**src/rtl/seq_cpu_core.sv**
```systemverilog
// Multi-cycle sequenced processor core: FETCH/EXEC/WB per instruction, single-step
// or free-run, with ALU carry/zero flags, conditional jumps and a sticky HALT.
module seq_cpu_core #(
  parameter int unsigned DATA_W     = 8,
  parameter int unsigned NREG       = 4,
  parameter int unsigned PROG_DEPTH = 256
) (
  input  logic                          clk,
  input  logic                          reset,
  input  logic                          step,
  input  logic                          run,
  input  logic [DATA_W-1:0]             sw_a,
  input  logic [DATA_W-1:0]             sw_b,
  output logic [$clog2(PROG_DEPTH)-1:0] imem_addr,
  input  logic [15:0]                   imem_data,
  output logic [DATA_W-1:0]             out_reg,
  output logic                          out_valid,
  output logic [$clog2(PROG_DEPTH)-1:0] pc,
  output logic [15:0]                   ir,
  output logic                          carry,
  output logic                          zero,
  output logic                          halted,
  output logic                          busy
);

  localparam int unsigned PW    = $clog2(PROG_DEPTH);
  localparam int unsigned RW    = (NREG > 1) ? $clog2(NREG) : 1;
  localparam int unsigned PRODW = 2 * DATA_W;

  typedef enum logic [2:0] {S_IDLE, S_FETCH, S_EXEC, S_WB, S_HALT} state_t;

  state_t            state;
  logic [DATA_W-1:0] regs [NREG];

  logic [DATA_W-1:0] res_q;
  logic [PW-1:0]     npc_q;
  logic              carry_q, zero_q, wr_q, flags_q;

  logic [3:0]        op;
  logic [RW-1:0]     rd_i, rs1_i, rs2_i;
  logic [DATA_W-1:0] opa, opb, res_c;
  logic [DATA_W:0]   sum_c;
  logic [PRODW-1:0]  prod_c;
  logic [PW-1:0]     npc_c, jmp_c;
  logic              carry_c, zero_c, wr_c, flags_c;

  assign imem_addr = pc;
  assign op        = ir[15:12];
  assign rd_i      = ir[8 +: RW];
  assign rs1_i     = ir[4 +: RW];
  assign rs2_i     = ir[0 +: RW];

  // ALU, flag and next-PC evaluation from the latched instruction
  always_comb begin
    opa     = regs[rs1_i];
    opb     = regs[rs2_i];
    sum_c   = {1'b0, opa} + {1'b0, opb};
    prod_c  = PRODW'(opa) * PRODW'(opb);
    jmp_c   = PW'(ir[7:0]);
    res_c   = '0;
    carry_c = carry;
    wr_c    = 1'b0;
    flags_c = 1'b0;
    npc_c   = pc + PW'(1);
    case (op)
      4'h0: begin res_c = sum_c[DATA_W-1:0]; carry_c = sum_c[DATA_W]; wr_c = 1'b1; flags_c = 1'b1; end
      4'h1: begin res_c = opa - opb; carry_c = (opa < opb); wr_c = 1'b1; flags_c = 1'b1; end
      4'h2: begin res_c = prod_c[DATA_W-1:0]; carry_c = |prod_c[PRODW-1:DATA_W]; wr_c = 1'b1; flags_c = 1'b1; end
      4'h3: begin
        wr_c    = 1'b1;
        flags_c = 1'b1;
        if (opb == '0) begin
          res_c   = '1;
          carry_c = 1'b1;
        end else begin
          res_c   = opa / opb;
          carry_c = 1'b0;
        end
      end
      4'h4: begin res_c = {opa[DATA_W-2:0], 1'b0}; carry_c = opa[DATA_W-1]; wr_c = 1'b1; flags_c = 1'b1; end
      4'h5: begin res_c = {1'b0, opa[DATA_W-1:1]}; carry_c = opa[0]; wr_c = 1'b1; flags_c = 1'b1; end
      4'h6: begin res_c = opa & opb; carry_c = 1'b0; wr_c = 1'b1; flags_c = 1'b1; end
      4'h7: begin res_c = opa | opb; carry_c = 1'b0; wr_c = 1'b1; flags_c = 1'b1; end
      4'h8: begin res_c = opa ^ opb; carry_c = 1'b0; wr_c = 1'b1; flags_c = 1'b1; end
      4'h9: begin res_c = sw_a; wr_c = 1'b1; end
      4'hA: begin res_c = sw_b; wr_c = 1'b1; end
      4'hB: res_c = opa;
      4'hC: begin res_c = DATA_W'(ir[7:0]); wr_c = 1'b1; end
      4'hD: if (zero) npc_c = jmp_c;
      4'hE: npc_c = jmp_c;
      default: npc_c = pc;
    endcase
    zero_c = (res_c == '0);
  end

  // Sequencer; reset wins over any in-flight commit
  always_ff @(posedge clk) begin
    if (reset) begin
      state     <= S_IDLE;
      pc        <= '0;
      ir        <= '0;
      out_reg   <= '0;
      out_valid <= 1'b0;
      carry     <= 1'b0;
      zero      <= 1'b0;
      halted    <= 1'b0;
      busy      <= 1'b0;
      res_q     <= '0;
      npc_q     <= '0;
      carry_q   <= 1'b0;
      zero_q    <= 1'b0;
      wr_q      <= 1'b0;
      flags_q   <= 1'b0;
      for (int i = 0; i < NREG; i++) regs[i] <= '0;
    end else begin
      out_valid <= 1'b0;
      case (state)
        S_IDLE: begin
          if (step || run) begin
            state <= S_FETCH;
            busy  <= 1'b1;
          end
        end
        S_FETCH: begin
          ir    <= imem_data;
          state <= S_EXEC;
        end
        S_EXEC: begin
          res_q   <= res_c;
          npc_q   <= npc_c;
          carry_q <= carry_c;
          zero_q  <= zero_c;
          wr_q    <= wr_c;
          flags_q <= flags_c;
          state   <= S_WB;
        end
        S_WB: begin
          if (wr_q) regs[rd_i] <= res_q;
          if (flags_q) begin
            carry <= carry_q;
            zero  <= zero_q;
          end
          if (op == 4'hB) begin
            out_reg   <= res_q;
            out_valid <= 1'b1;
          end
          pc <= npc_q;
          if (op == 4'hF) begin
            state  <= S_HALT;
            busy   <= 1'b0;
            halted <= 1'b1;
          end else if (run) begin
            state <= S_FETCH;
          end else begin
            state <= S_IDLE;
            busy  <= 1'b0;
          end
        end
        S_HALT: state <= S_HALT;
        default: begin
          state <= S_IDLE;
          busy  <= 1'b0;
        end
      endcase
    end
  end

endmodule

```
**config.mk**
```make
export PLATFORM = ihp-sg13g2
export DESIGN_NAME = seq_cpu_core
export DESIGN_NICKNAME = d
export VERILOG_FILES = /design/src/rtl/seq_cpu_core.sv
export SDC_FILE = /design/constraint.sdc
export NUM_CORES = 1
export LEC_CHECK = 0
export BUFFER_PORTS_ARGS = -buffer_cell sg13g2_buf_4
export CAP_MARGIN = 40
export CORE_MARGIN = 20
export CORE_UTILIZATION = 30
export CTS_CLUSTER_DIAMETER = 150
export CTS_CLUSTER_SIZE = 5
export DETAILED_ROUTE_END_ITERATION = 7
export GPL_TIMING_DRIVEN = 0
export HOLD_SLACK_MARGIN = 0.06
export SYNTH_ARGS = -nofsm -noshare
export SYNTH_HDL_FRONTEND = slang
export SYNTH_SLANG_ARGS = --single-unit
```
**constraint.sdc**
```tcl
create_clock -name clk -period 5.55 [get_ports clk]
set_clock_uncertainty 0.15 [all_clocks]
set_input_delay 0.555 -clock clk [delete_from_list [all_inputs] [get_ports clk]]
set_output_delay 0.555 -clock clk [all_outputs]
set_load 0.005 [all_outputs]
```
**Word-level counts from Yosys, hierarchy flattened**

Memories as Yosys holds them, arrays and structs flattened. A register that Yosys moved wholly into a read port is not among the register bits.
Index checks and enable logic that the tools add are counted.

- Add/subtract/negate cells: 3
- Multipliers: 1
- Div/mod/pow operators: 1
- Order comparisons: 1
- Eq/ne operators: 21
- Multiplexer cells: 30
- Bitwise gates (word level): 5
- Reduce and logical (&&, ||, !) cells: 17

Operator list:

| cell | count |
|---|---|
| $pmux 8 s13 | 1 |
| $eq 4x4->1 const B | 8 |
| $mux 8 | 3 |
| $pmux 8 s3 | 1 |
| $eq 4x3->1 const B | 4 |
| $logic_not 8->1 | 2 |
| $mul 8x8->16 | 1 |
| $reduce_or 8->1 | 2 |
| $mux 1 | 15 |
| $pmux 3 s5 | 1 |
| $reduce_or 13->1 | 1 |
| $reduce_or 12->1 | 1 |
| $mux 2 | 5 |
| $add 8x8->9 | 1 |
| $reduce_or 9->1 | 1 |
| $add 8x1->8 const B | 1 |
| $and 8x8->8 | 1 |
| $div 8x8->8 | 1 |
| $eq 4x2->1 const B | 2 |
| $lt 8x8->1 | 1 |
| $or 8x8->8 | 1 |
| $sub 8x8->8 | 1 |
| $xor 8x8->8 | 1 |
| $pmux 1 s7 | 1 |
| other kinds (16) | 22 |

- Flip-flop bits (word level): 60
- Bits in writable memories: 32
- Input bits: 36
- Output and inout bits: 45
- Logic and storage cells: 95
- Memories kept: 1

Memory list:

| memory | words | width | rd ports | clocked after Yosys merged registers in | write ports | line | text |
|---|---|---|---|---|---|---|---|
| regs | 4 | 8 | 2 | 2 | 4 | 33 | `logic [DATA_W-1:0] regs [NREG];` |

**Depth between registers and ports, before layout**

Gate-level depths: netlist (run 1).

- Depth in word-level cells: 6
- Mapped depth: 43
- Depth with buffers taken out: 27

**Least setup slack after synthesis (run 1)**

Ideal clock, no wire load.

- Path type: register to register
- From: register with a tool-made name
- To: register res_q[0]
- Setup time: 0.119 ns
- Arrival time: 4.691 ns
- Required time: 5.281 ns
- Slack: 0.590 ns
- Cell stages (with the launch flop): 41
- Buffers on the path: 13
- Period minus slack after synthesis: 4.960 ns
- Path through: dfrbpq_1 -> buf_16 -> mux4_1 -> buf_4 -> and2_1 -> buf_4 -> o21ai_1 -> a21oi_2 -> buf_4 -> mux2_1 -> or4_1 -> buf_8 -> a21o_1 -> buf_4 -> nand3_1 -> buf_8 -> nand4_1 -> buf_4 -> [... 5 more ...] -> a221oi_1 -> a221oi_1 -> xnor2_1 -> buf_4 -> o21ai_1 -> nand4_1 -> a221oi_1 -> buf_8 -> buf_8 -> nor3_1 -> a21o_1 -> a221oi_1 -> a21o_1 -> buf_8 -> a221oi_1 -> nor3_1 -> o21ai_1 -> a21o_1

RTL lines:

| element | line | text |
|---|---|---|
| end signal: assignment | 129 | `res_q <= res_c;` |
| end: declaration | 35 | `logic [DATA_W-1:0] res_q;` |

==> results.cfg, run 1 <==
[placement]
portBuffers = 79
gpl.final_weighted_congestion = 0.577
dp.cells = 1890
hpwl_mm = 48.2
dp_slack_ns = -1.28
place_area_mm2 = 0.0226

[timing]
post-route-period-util_pct = 103
hold_viol_final = 0
final.setup.tns_ns = -0.325
fanout_violations = 1
timing.final.ws_setup_ns = -0.166
tightest_slew_ns = 0.338
slew_violations = 0
clock.fmax_mhz = 175
rsz0062_at_grt = yes
max_slew_margin_pct = 86.5
setup_viol = 2
finalCriticalPeriod_ns = 5.72

[final_layout]
final_cell_mix = buf_1, nand2_1, o21ai_1, nor2_1
area_growth_pct = 21.5
largest_register = regs
final_common_cell = buf_1
largest_register_ffs = 32
finalNetCount = 2018
instances_no_fill = 1980
final_area_mm2 = 0.0243
top_regs = regs (32), ir (16)
drive_gt1_share_pct = 13.2
antenna_cells = 0

[pwr]
ir_worst_vdd_mv = 1.63
switching_share_pct = 19.6
comb_power_share_pct = 14.1
clockPowerShare_pct = 34.3
p_seq_share_pct = 51.6
powerDensity_mw_per_mm2 = 77.8
netSwitchingPower_uw = 372
p_leak_nw = 2680
p_int_mw = 1.52

[grt]
grt_max_degree = 17
grt_pass1_vias = 12400
overflow = 0
antenna_found_initial = 0
grt_pass1_wl_mm = 89.5
grt_use_total_pct = 8.61

[routing]
route.layer.metal2.wl_mm = 27.3
ant_nets = 0
wl_mm = 59.8
dr_wl_metal3_mm = 27.4
via_per_inst = 6.67
wl_per_cell_um = 30.2
drc = 0
drtIter0Drc = 948
metal4_length_mm = 4.90
first_pass_iters = 5
top_layer = Metal5
num_vias = 13200

[clocking]
holdBufCountCts = 0
path_clk_slew_ns = 0.03
cts.sinks = 96
cts_tree = done
cts.htree.levels = 4
cts_root_buf = buf_8
clock_latency_ns = 0.30
numCtsBuffers = 17
clk_path_buf_depth = 2

[synth]
synth_comb_area_leader = simple AND/OR/NAND/NOR gates
synth-simple-area-share_pct = 29.5
synth_cell_types = 37
synth_xor_area_share_pct = 5.51
synth.area.mux_share_pct = 4.69
yosysWarnings = 1
synth_compound_area_share_pct = 23.0
syn_inst = 1617
ys_ff_latch = 96
avgSynthCellArea_um2 = 12.4
synth_flop_cell = dfrbpq_1
ys_seq_area_share_pct = 23.5
syn-cell-area_mm2 = 0.0200

[floorplanning]
tapCellCount = 0
ios = 81
start_util_pct = 30.6
die_x_um = 298
die_h_um = 298
rows = 67
dieArea_mm2 = 0.0890
coreArea_mm2 = 0.0654

[setup_path]
path_class = register to register
crit_top_cell = buf_4
path_max_fanout = 8
required_ns = 5.56
start_kind = register
cp_slowest_cell = mux4_1
slowest_delay_ns = 0.23
cp_data_arrival_time_ns = 5.73
rrSetupSlack_ns = -0.17
cp-end-kind = register

[run_status]
violations = max-fanout violations, negative setup slack
status = finished with violations

[worst_hold_path]
hp-class = register to register

[flow_run]
cap_violations = 0
[routing by layer]
| layer | GRT usage (%) | vias to the layer above |
|---|---|---|
| Metal1 | - | 6280 |
| Metal2 | 20.4 | 6171 |
| Metal3 | 14.2 | 725 |
| Metal4 | 0.528 | 25 |
| Metal5 | 0 | - |
[final timing paths]
kind                        from  depth (start not counted)             endpoint
max                     register                         47  zero_q$_SDFFE_PP0P_
min          halted$_SDFFE_PP0P_                          2  halted$_SDFFE_PP0P_
max reg2reg             register                         47  zero_q$_SDFFE_PP0P_
min reg2reg  halted$_SDFFE_PP0P_                          2  halted$_SDFFE_PP0P_
[synthesized netlist by cell type, types with 5 or more instances]
master,instances,area share [%]
nor2b_1,20,0.91
dfrbpq_1,96,23
a22oi_1,54,2.9
a21oi_2,5,0.36
a21oi_1,131,5.9
or4_1,6,0.43
xnor2_1,52,3.8
nor2_2,5,0.27
mux4_1,18,3.4
o21ai_1,143,6.5
or2_1,21,0.95
buf_8,22,2.6
nand2b_1,42,1.9
nor3_1,60,2.7
a21o_1,54,3.4
nand3_1,33,1.5
mux2_1,14,1.3
and4_1,8,0.58
nor4_1,17,0.92
nand3b_1,9,0.57
buf_1,135,4.9
or3_1,10,0.63
buf_4,47,3.4
nand2_1,236,8.6
and3_1,10,0.63
a221oi_1,53,3.8
buf_2,24,1.1
xor2_1,24,1.7
nor2_1,146,5.3
nand4_1,27,1.5
inv_1,48,1.3
and2_1,34,1.5
[power groups by stage]
stage | Clock (mW) | Sequential, mW | Combinational (mW)
2_1_floorplan | 0 | 0.981 | 0.153
3_3_place_gp | 0 | 0.985 | 0.228
3_5_place_dp | 0 | 0.986 | 0.243
4_1_cts | 0.655 | 0.977 | 0.259
5_1_grt | 0.679 | 0.978 | 0.288
6_report | 0.649 | 0.977 | 0.268
[layout make-up]
class	instances	area, µm²
Buffer	223	2480
Clock buffer	17	749
Fill cell	4354	41100
Inverter	50	278
Multi-Input combinational cell	1240	12700
Sequential cell	96	4700
Tie cell	96	697
Timing Repair Buffer	258	2780
[what timing repair did]
action,CTS,global route
endpoints found under the setup margin,4,3
gates resized for setup,61,22
setup buffers,59,24
endpoints found under the hold margin,0,0
pin swaps,48,42
[cell families after synthesis]
logic type             after synthesis
AND/OR/NAND/NOR                    692
other                                1
multiplexers                        32
flip-flops                          96
buffers and inverters              280
AO/OA/AOI/OAI                      440
XOR/XNOR                            76
[critical path, delay by kind of cell, from the launching register on]
kind | cells | cell delay, ns
AO/OA/AOI/OAI | 13 | 1.68
flip-flops | 1 | 0.20
multiplexers | 1 | 0.23
buffers and inverters | 20 | 2.09
AND/OR/NAND/NOR | 11 | 1.03
XOR/XNOR | 2 | 0.21
[through the flow]
| step | hold slack (ns) | power (mW) | util, % |
|---|---|---|---|
| after global placement | 0.128 | 1.21 | 33.4 |
| after CTS | 0.141 | 1.89 | 36.7 |
| after floorplan | 0.119 | 1.13 | - |
| after detailed placement | 0.132 | 1.23 | 34.5 |
| after global routing | 0.153 | 1.95 | 37.2 |
| final | 0.135 | 1.89 | 37.2 |
Note: power is estimated with default switching activity, not from simulation.
==> inputs of run 2 (changes only) <==
Settings changed: GPL_TIMING_DRIVEN 0 to 1.
==> results.cfg, run 2 (same netlist as run 1, synthesis figures left out) <==
[floorplanning]
ios = 81
rows = 67
die_h_um = 298
die_x_um = 298
dieArea_mm2 = 0.0890
coreArea_mm2 = 0.0654
start_util_pct = 30.6
tapCellCount = 0

[setup_path]
start_kind = register
crit_top_cell = a221oi_1
cp_data_arrival_time_ns = 5.47
cp-end-kind = register
path_class = register to register
required_ns = 5.58
slowest_delay_ns = 0.33
path_max_fanout = 8
cp_slowest_cell = mux4_1
rr_endpoint = res_q[0]$_SDFFE_PP0P_
ff2ff_path_depth = 33
rrSetupSlack_ns = 0.11

[routing]
num_vias = 12400
wl_per_cell_um = 28.5
first_pass_iters = 7
wl_mm = 52.6
ant_nets = 0
drtIter0Drc = 911
drc = 0
via_per_inst = 6.73

[flow_run]
cap_violations = 0

[final_layout]
num-fill-cells = 4402
final_cell_mix = buf_1, nand2_1, nor2_1, o21ai_1, a21oi_1
antenna_cells = 0
top_regs = regs (32), ir (16)
finalNetCount = 1881
final_common_cell = buf_1
largest_register = regs
largest_register_ffs = 32
area_growth_pct = 11.3
drive_gt1_share_pct = 8.84
final_area_mm2 = 0.0223

[clocking]
cts.sinks = 96
cts.htree.levels = 4
clock_latency_ns = 0.30
cts_tree = done
path_clk_slew_ns = 0.03
clk_path_buf_depth = 2
holdBufCountCts = 0
cts_root_buf = buf_8
numCtsBuffers = 17

[timing]
tightest_slew_ns = 0.533
hold_viol_final = 0
finalCriticalPeriod_ns = 5.44
clock.fmax_mhz = 184
fanout_violations = 1
slew_violations = 0
setup_viol = 0
hold_ws_ns = 0.148
post-route-period-util_pct = 98.0
timing.final.ws_setup_ns = 0.111
max_slew_margin_pct = 78.7
rsz0062_at_grt = yes

[worst_hold_path]
worstHoldStart = npc_q[4]$_SDFFE_PP0P_
whs_endpoint = imem_addr[4]$_SDFFE_PP0P_
holdPathStages = 2
hp-class = register to register

[grt]
top_usage_layer = Metal2
grt_use_total_pct = 7.39
use_metal4_pct = 0.240
grt_max_degree = 17
overflow = 0
use_metal2_pct = 17.1
antenna_found_initial = 0
grt_pass1_wl_mm = 78.4
grtUsagemetal3_pct = 12.7
grt_pass1_vias = 11600

[placement]
hpwl_mm = 42.1
dp_slack_ns = -0.0857
portBuffers = 80
gpl.final_weighted_congestion = 0.578
place_area_mm2 = 0.0207

[run_status]
violations = max-fanout violations
status = finished with violations

[pwr]
clockPowerShare_pct = 35.0
p_seq_share_pct = 53.5
powerDensity_mw_per_mm2 = 82.7
ir_worst_vdd_mv = 1.57
comb_power_share_pct = 11.5
p_leak_nw = 2770
p_int_mw = 1.49
netSwitchingPower_uw = 347
switching_share_pct = 18.8
==> run 2: critical path, delay by kind of cell, from the launching register on <==
family,cells,cell delay [ns]
AOI/OAI and AO/OA,15,1.89
xor gates and xnor gates,2,0.36
buffers and inverters,6,0.69
DFF,1,0.20
muxes,2,0.52
and+or+nand+nor,8,1.51
==> run 2: stage by stage <==
stage / total power, mW / util (%) / instances / TNS [ns]
5_1_grt: 1.90 / 34.1 / 1843 / -0.342
3_3_place_gp: 1.19 / 31.7 / 1743 / 0
2_1_floorplan: 1.13 / - / 1712 / 0
6_report: 1.84 / 34.1 / 1843 / 0
3_5_place_dp: 1.19 / 31.7 / 1743 / -0.155
4_1_cts: 1.84 / 33.0 / 1765 / 0
==> run 2: worst max path at each step <==
stage          cells past startpoint                    end  slack [ns]  startpoint
2_1_floorplan                     40  res_q[0]$_SDFFE_PP0P_        0.59    register
5_1_grt                           34  res_q[0]$_SDFFE_PP0P_       -0.18    register
6_report                          33  res_q[0]$_SDFFE_PP0P_        0.11    register
4_1_cts                           32  res_q[0]$_SDFFE_PP0P_        0.02    register
3_3_place_gp                      33  res_q[0]$_SDFFE_PP0P_        0.02    register
3_5_place_dp                      31  res_q[0]$_SDFFE_PP0P_       -0.09    register
==> run 2: final cells by class <==
cell class	instances	area (µm²)	share of cell area, %
clock buffers	17	749	3.36
repair buffers	344	3200	14.4
inverters	50	276	1.24
multi-input cells	1240	12700	56.8
tie cells	96	697	3.13
flip-flops and latches	96	4710	21.1
==> run 2: routing by layer <==
layer / wire length (µm) / vias up / share of wire, %
Metal1: - / 5994 / -
Metal2: 23900 / 5772 / 45
Metal3: 25000 / 627 / 48
Metal4: 3580 / 12 / 6.8
Metal5: 52 / - / 0.099
==> run 2: power groups by stage <==
stage                     combinational (mW)  clock, mW  sequential, mW
after global routing                   0.229      0.678           0.989
final                                  0.211      0.645           0.987
after CTS                              0.198      0.652           0.987
after global placement                 0.194          0           0.995
after floorplan                        0.153          0           0.981
after detailed placement               0.196          0           0.995
==> run 2: timing repair <==
action	CTS	global route
pin swaps	3	58
setup endpoints to repair	2	2
setup buffers	5	80
gates resized for setup	4	29
==> inputs of run 3 (changes only) <==
Settings changed: MAX_ROUTING_LAYER set to Metal4.
==> results.cfg, run 3 (same netlist as run 1, synthesis figures left out) <==
[timing]
clock.fmax_mhz = 184
post-route-period-util_pct = 98.1
tightest_slew_ns = 0.554
slew_violations = 0
finalCriticalPeriod_ns = 5.44
rsz0062_at_grt = yes
fanout_violations = 1
final.setup.tns_ns = 0
setup_viol = 0
max_slew_margin_pct = 77.9
hold_viol_final = 0

[clocking]
holdBufCountCts = 0
path_clk_slew_ns = 0.03
cts.sinks = 96
cts.htree.levels = 4
clk_path_buf_depth = 2
cts_tree = done
clock_latency_ns = 0.30
cts_root_buf = buf_8
numCtsBuffers = 17

[placement]
portBuffers = 80
hpwl_mm = 42.1
gpl.final_weighted_congestion = 0.724

[floorplanning]
die_x_um = 298
die_h_um = 298
coreArea_mm2 = 0.0654
tapCellCount = 0
rows = 67
start_util_pct = 30.6
dieArea_mm2 = 0.0890
ios = 81

[routing]
ant_nets = 0
drtIter0Drc = 971
via_per_inst = 6.73
wl_per_cell_um = 28.6
num_vias = 12400
wl_mm = 52.6
first_pass_iters = 5
drc = 0

[setup_path]
cp_data_arrival_time_ns = 5.47
path_max_fanout = 8
slowest_delay_ns = 0.33
start_kind = register
required_ns = 5.58
cp_slowest_cell = mux4_1
crit_top_cell = a221oi_1
path_class = register to register
cp-end-kind = register

[final_layout]
final_common_cell = nand2_1
area_growth_pct = 11.0
utilization_pct = 34.0
multi_input_area_mm2 = 0.0127
antenna_cells = 0
final_cell_mix = nand2_1, buf_1, nor2_1, o21ai_1, a21oi_1
top_regs = regs (32), ir (16)
drive_gt1_share_pct = 9.14
largest_register_ffs = 32
finalNetCount = 1876
num-fill-cells = 4412
largest_register = regs
layout.area.seq_mm2 = 0.00471

[grt]
overflow = 0
grt_pass1_wl_mm = 78.5
grt_max_degree = 17
antenna_found_initial = 0
grt_pass1_vias = 11600
grt_use_total_pct = 10.2

[run_status]
violations = max-fanout violations
status = finished with violations

[worst_hold_path]
hp-class = register to register

[pwr]
powerDensity_mw_per_mm2 = 82.7
ir_worst_vdd_mv = 1.57
p_leak_nw = 2780

[flow_run]
cap_violations = 0
==> run 3: final cells by class <==
class | instances | share of cell area, %
Multi-Input combinational cell | 1240 | 56.9
Sequential cell | 96 | 21.2
Timing Repair Buffer | 339 | 14.2
Clock buffer | 17 | 3.37
Tie cell | 96 | 3.13
Inverter | 50 | 1.24
==> run 3: metrics by stage <==
step	worst slack, ns	hold WS [ns]	instances	area, µm²	power, mW
2_1_floorplan	0.590	0.119	1712	20700	1.13
3_3_place_gp	0.0208	0.133	1743	20700	1.19
5_1_grt	-0.169	0.165	1838	22200	1.89
6_report	0.106	0.147	1838	22200	1.84
3_5_place_dp	-0.0857	0.142	1743	20700	1.19
4_1_cts	0.0202	0.151	1765	21600	1.84
==> run 3: metal layers <==
layer | track usage, % | share of wire (%) | vias up | wire, µm
Metal2 | 17.1 | 46 | 5788 | 24100
Metal5 | - | 0 | - | 0
Metal4 | 0.216 | 6.6 | 0 | 3470
Metal1 | - | - | 5977 | -
Metal3 | 12.7 | 48 | 610 | 25100
==> run 3: what timing repair did <==
action                                  in CTS  in global routing
gates resized for setup                      4                 32
endpoints found under the setup margin       2                  2
setup buffers                                5                 74
gates cloned                                 0                  0
hold endpoints to repair                     0                  0
pin swaps                                    3                 47
==> run 3: worst paths after layout <==
kind                               from                         to  slack (ns)  cells after the start
setup / recovery               register      res_q[0]$_SDFFE_PP0P_        0.11                     36
hold / removal    npc_q[4]$_SDFFE_PP0P_  imem_addr[4]$_SDFFE_PP0P_        0.15                      2
hold reg to reg   npc_q[4]$_SDFFE_PP0P_  imem_addr[4]$_SDFFE_PP0P_        0.15                      2
setup reg to reg               register      res_q[0]$_SDFFE_PP0P_        0.11                     36
==> run 3: critical path, delay by kind of cell, from the launching register on <==
family                    cells  cell delay [ns]
xor gates and xnor gates      2             0.26
and+or+nand+nor              12             1.49
DFF                           1             0.20
muxes                         1             0.33
buffers and inverters         9             1.11
AOI/OAI and AO/OA            12             1.77
==> run 3: power by group <==
| part | switching (mW) | total [mW] | internal (mW) |
|---|---|---|---|
| registers | 0.0200 | 0.987 | 0.967 |
| clock network | 0.211 | 0.645 | 0.431 |
| logic | 0.115 | 0.208 | 0.0928 |
| total | 0.346 | 1.84 | 1.49 |
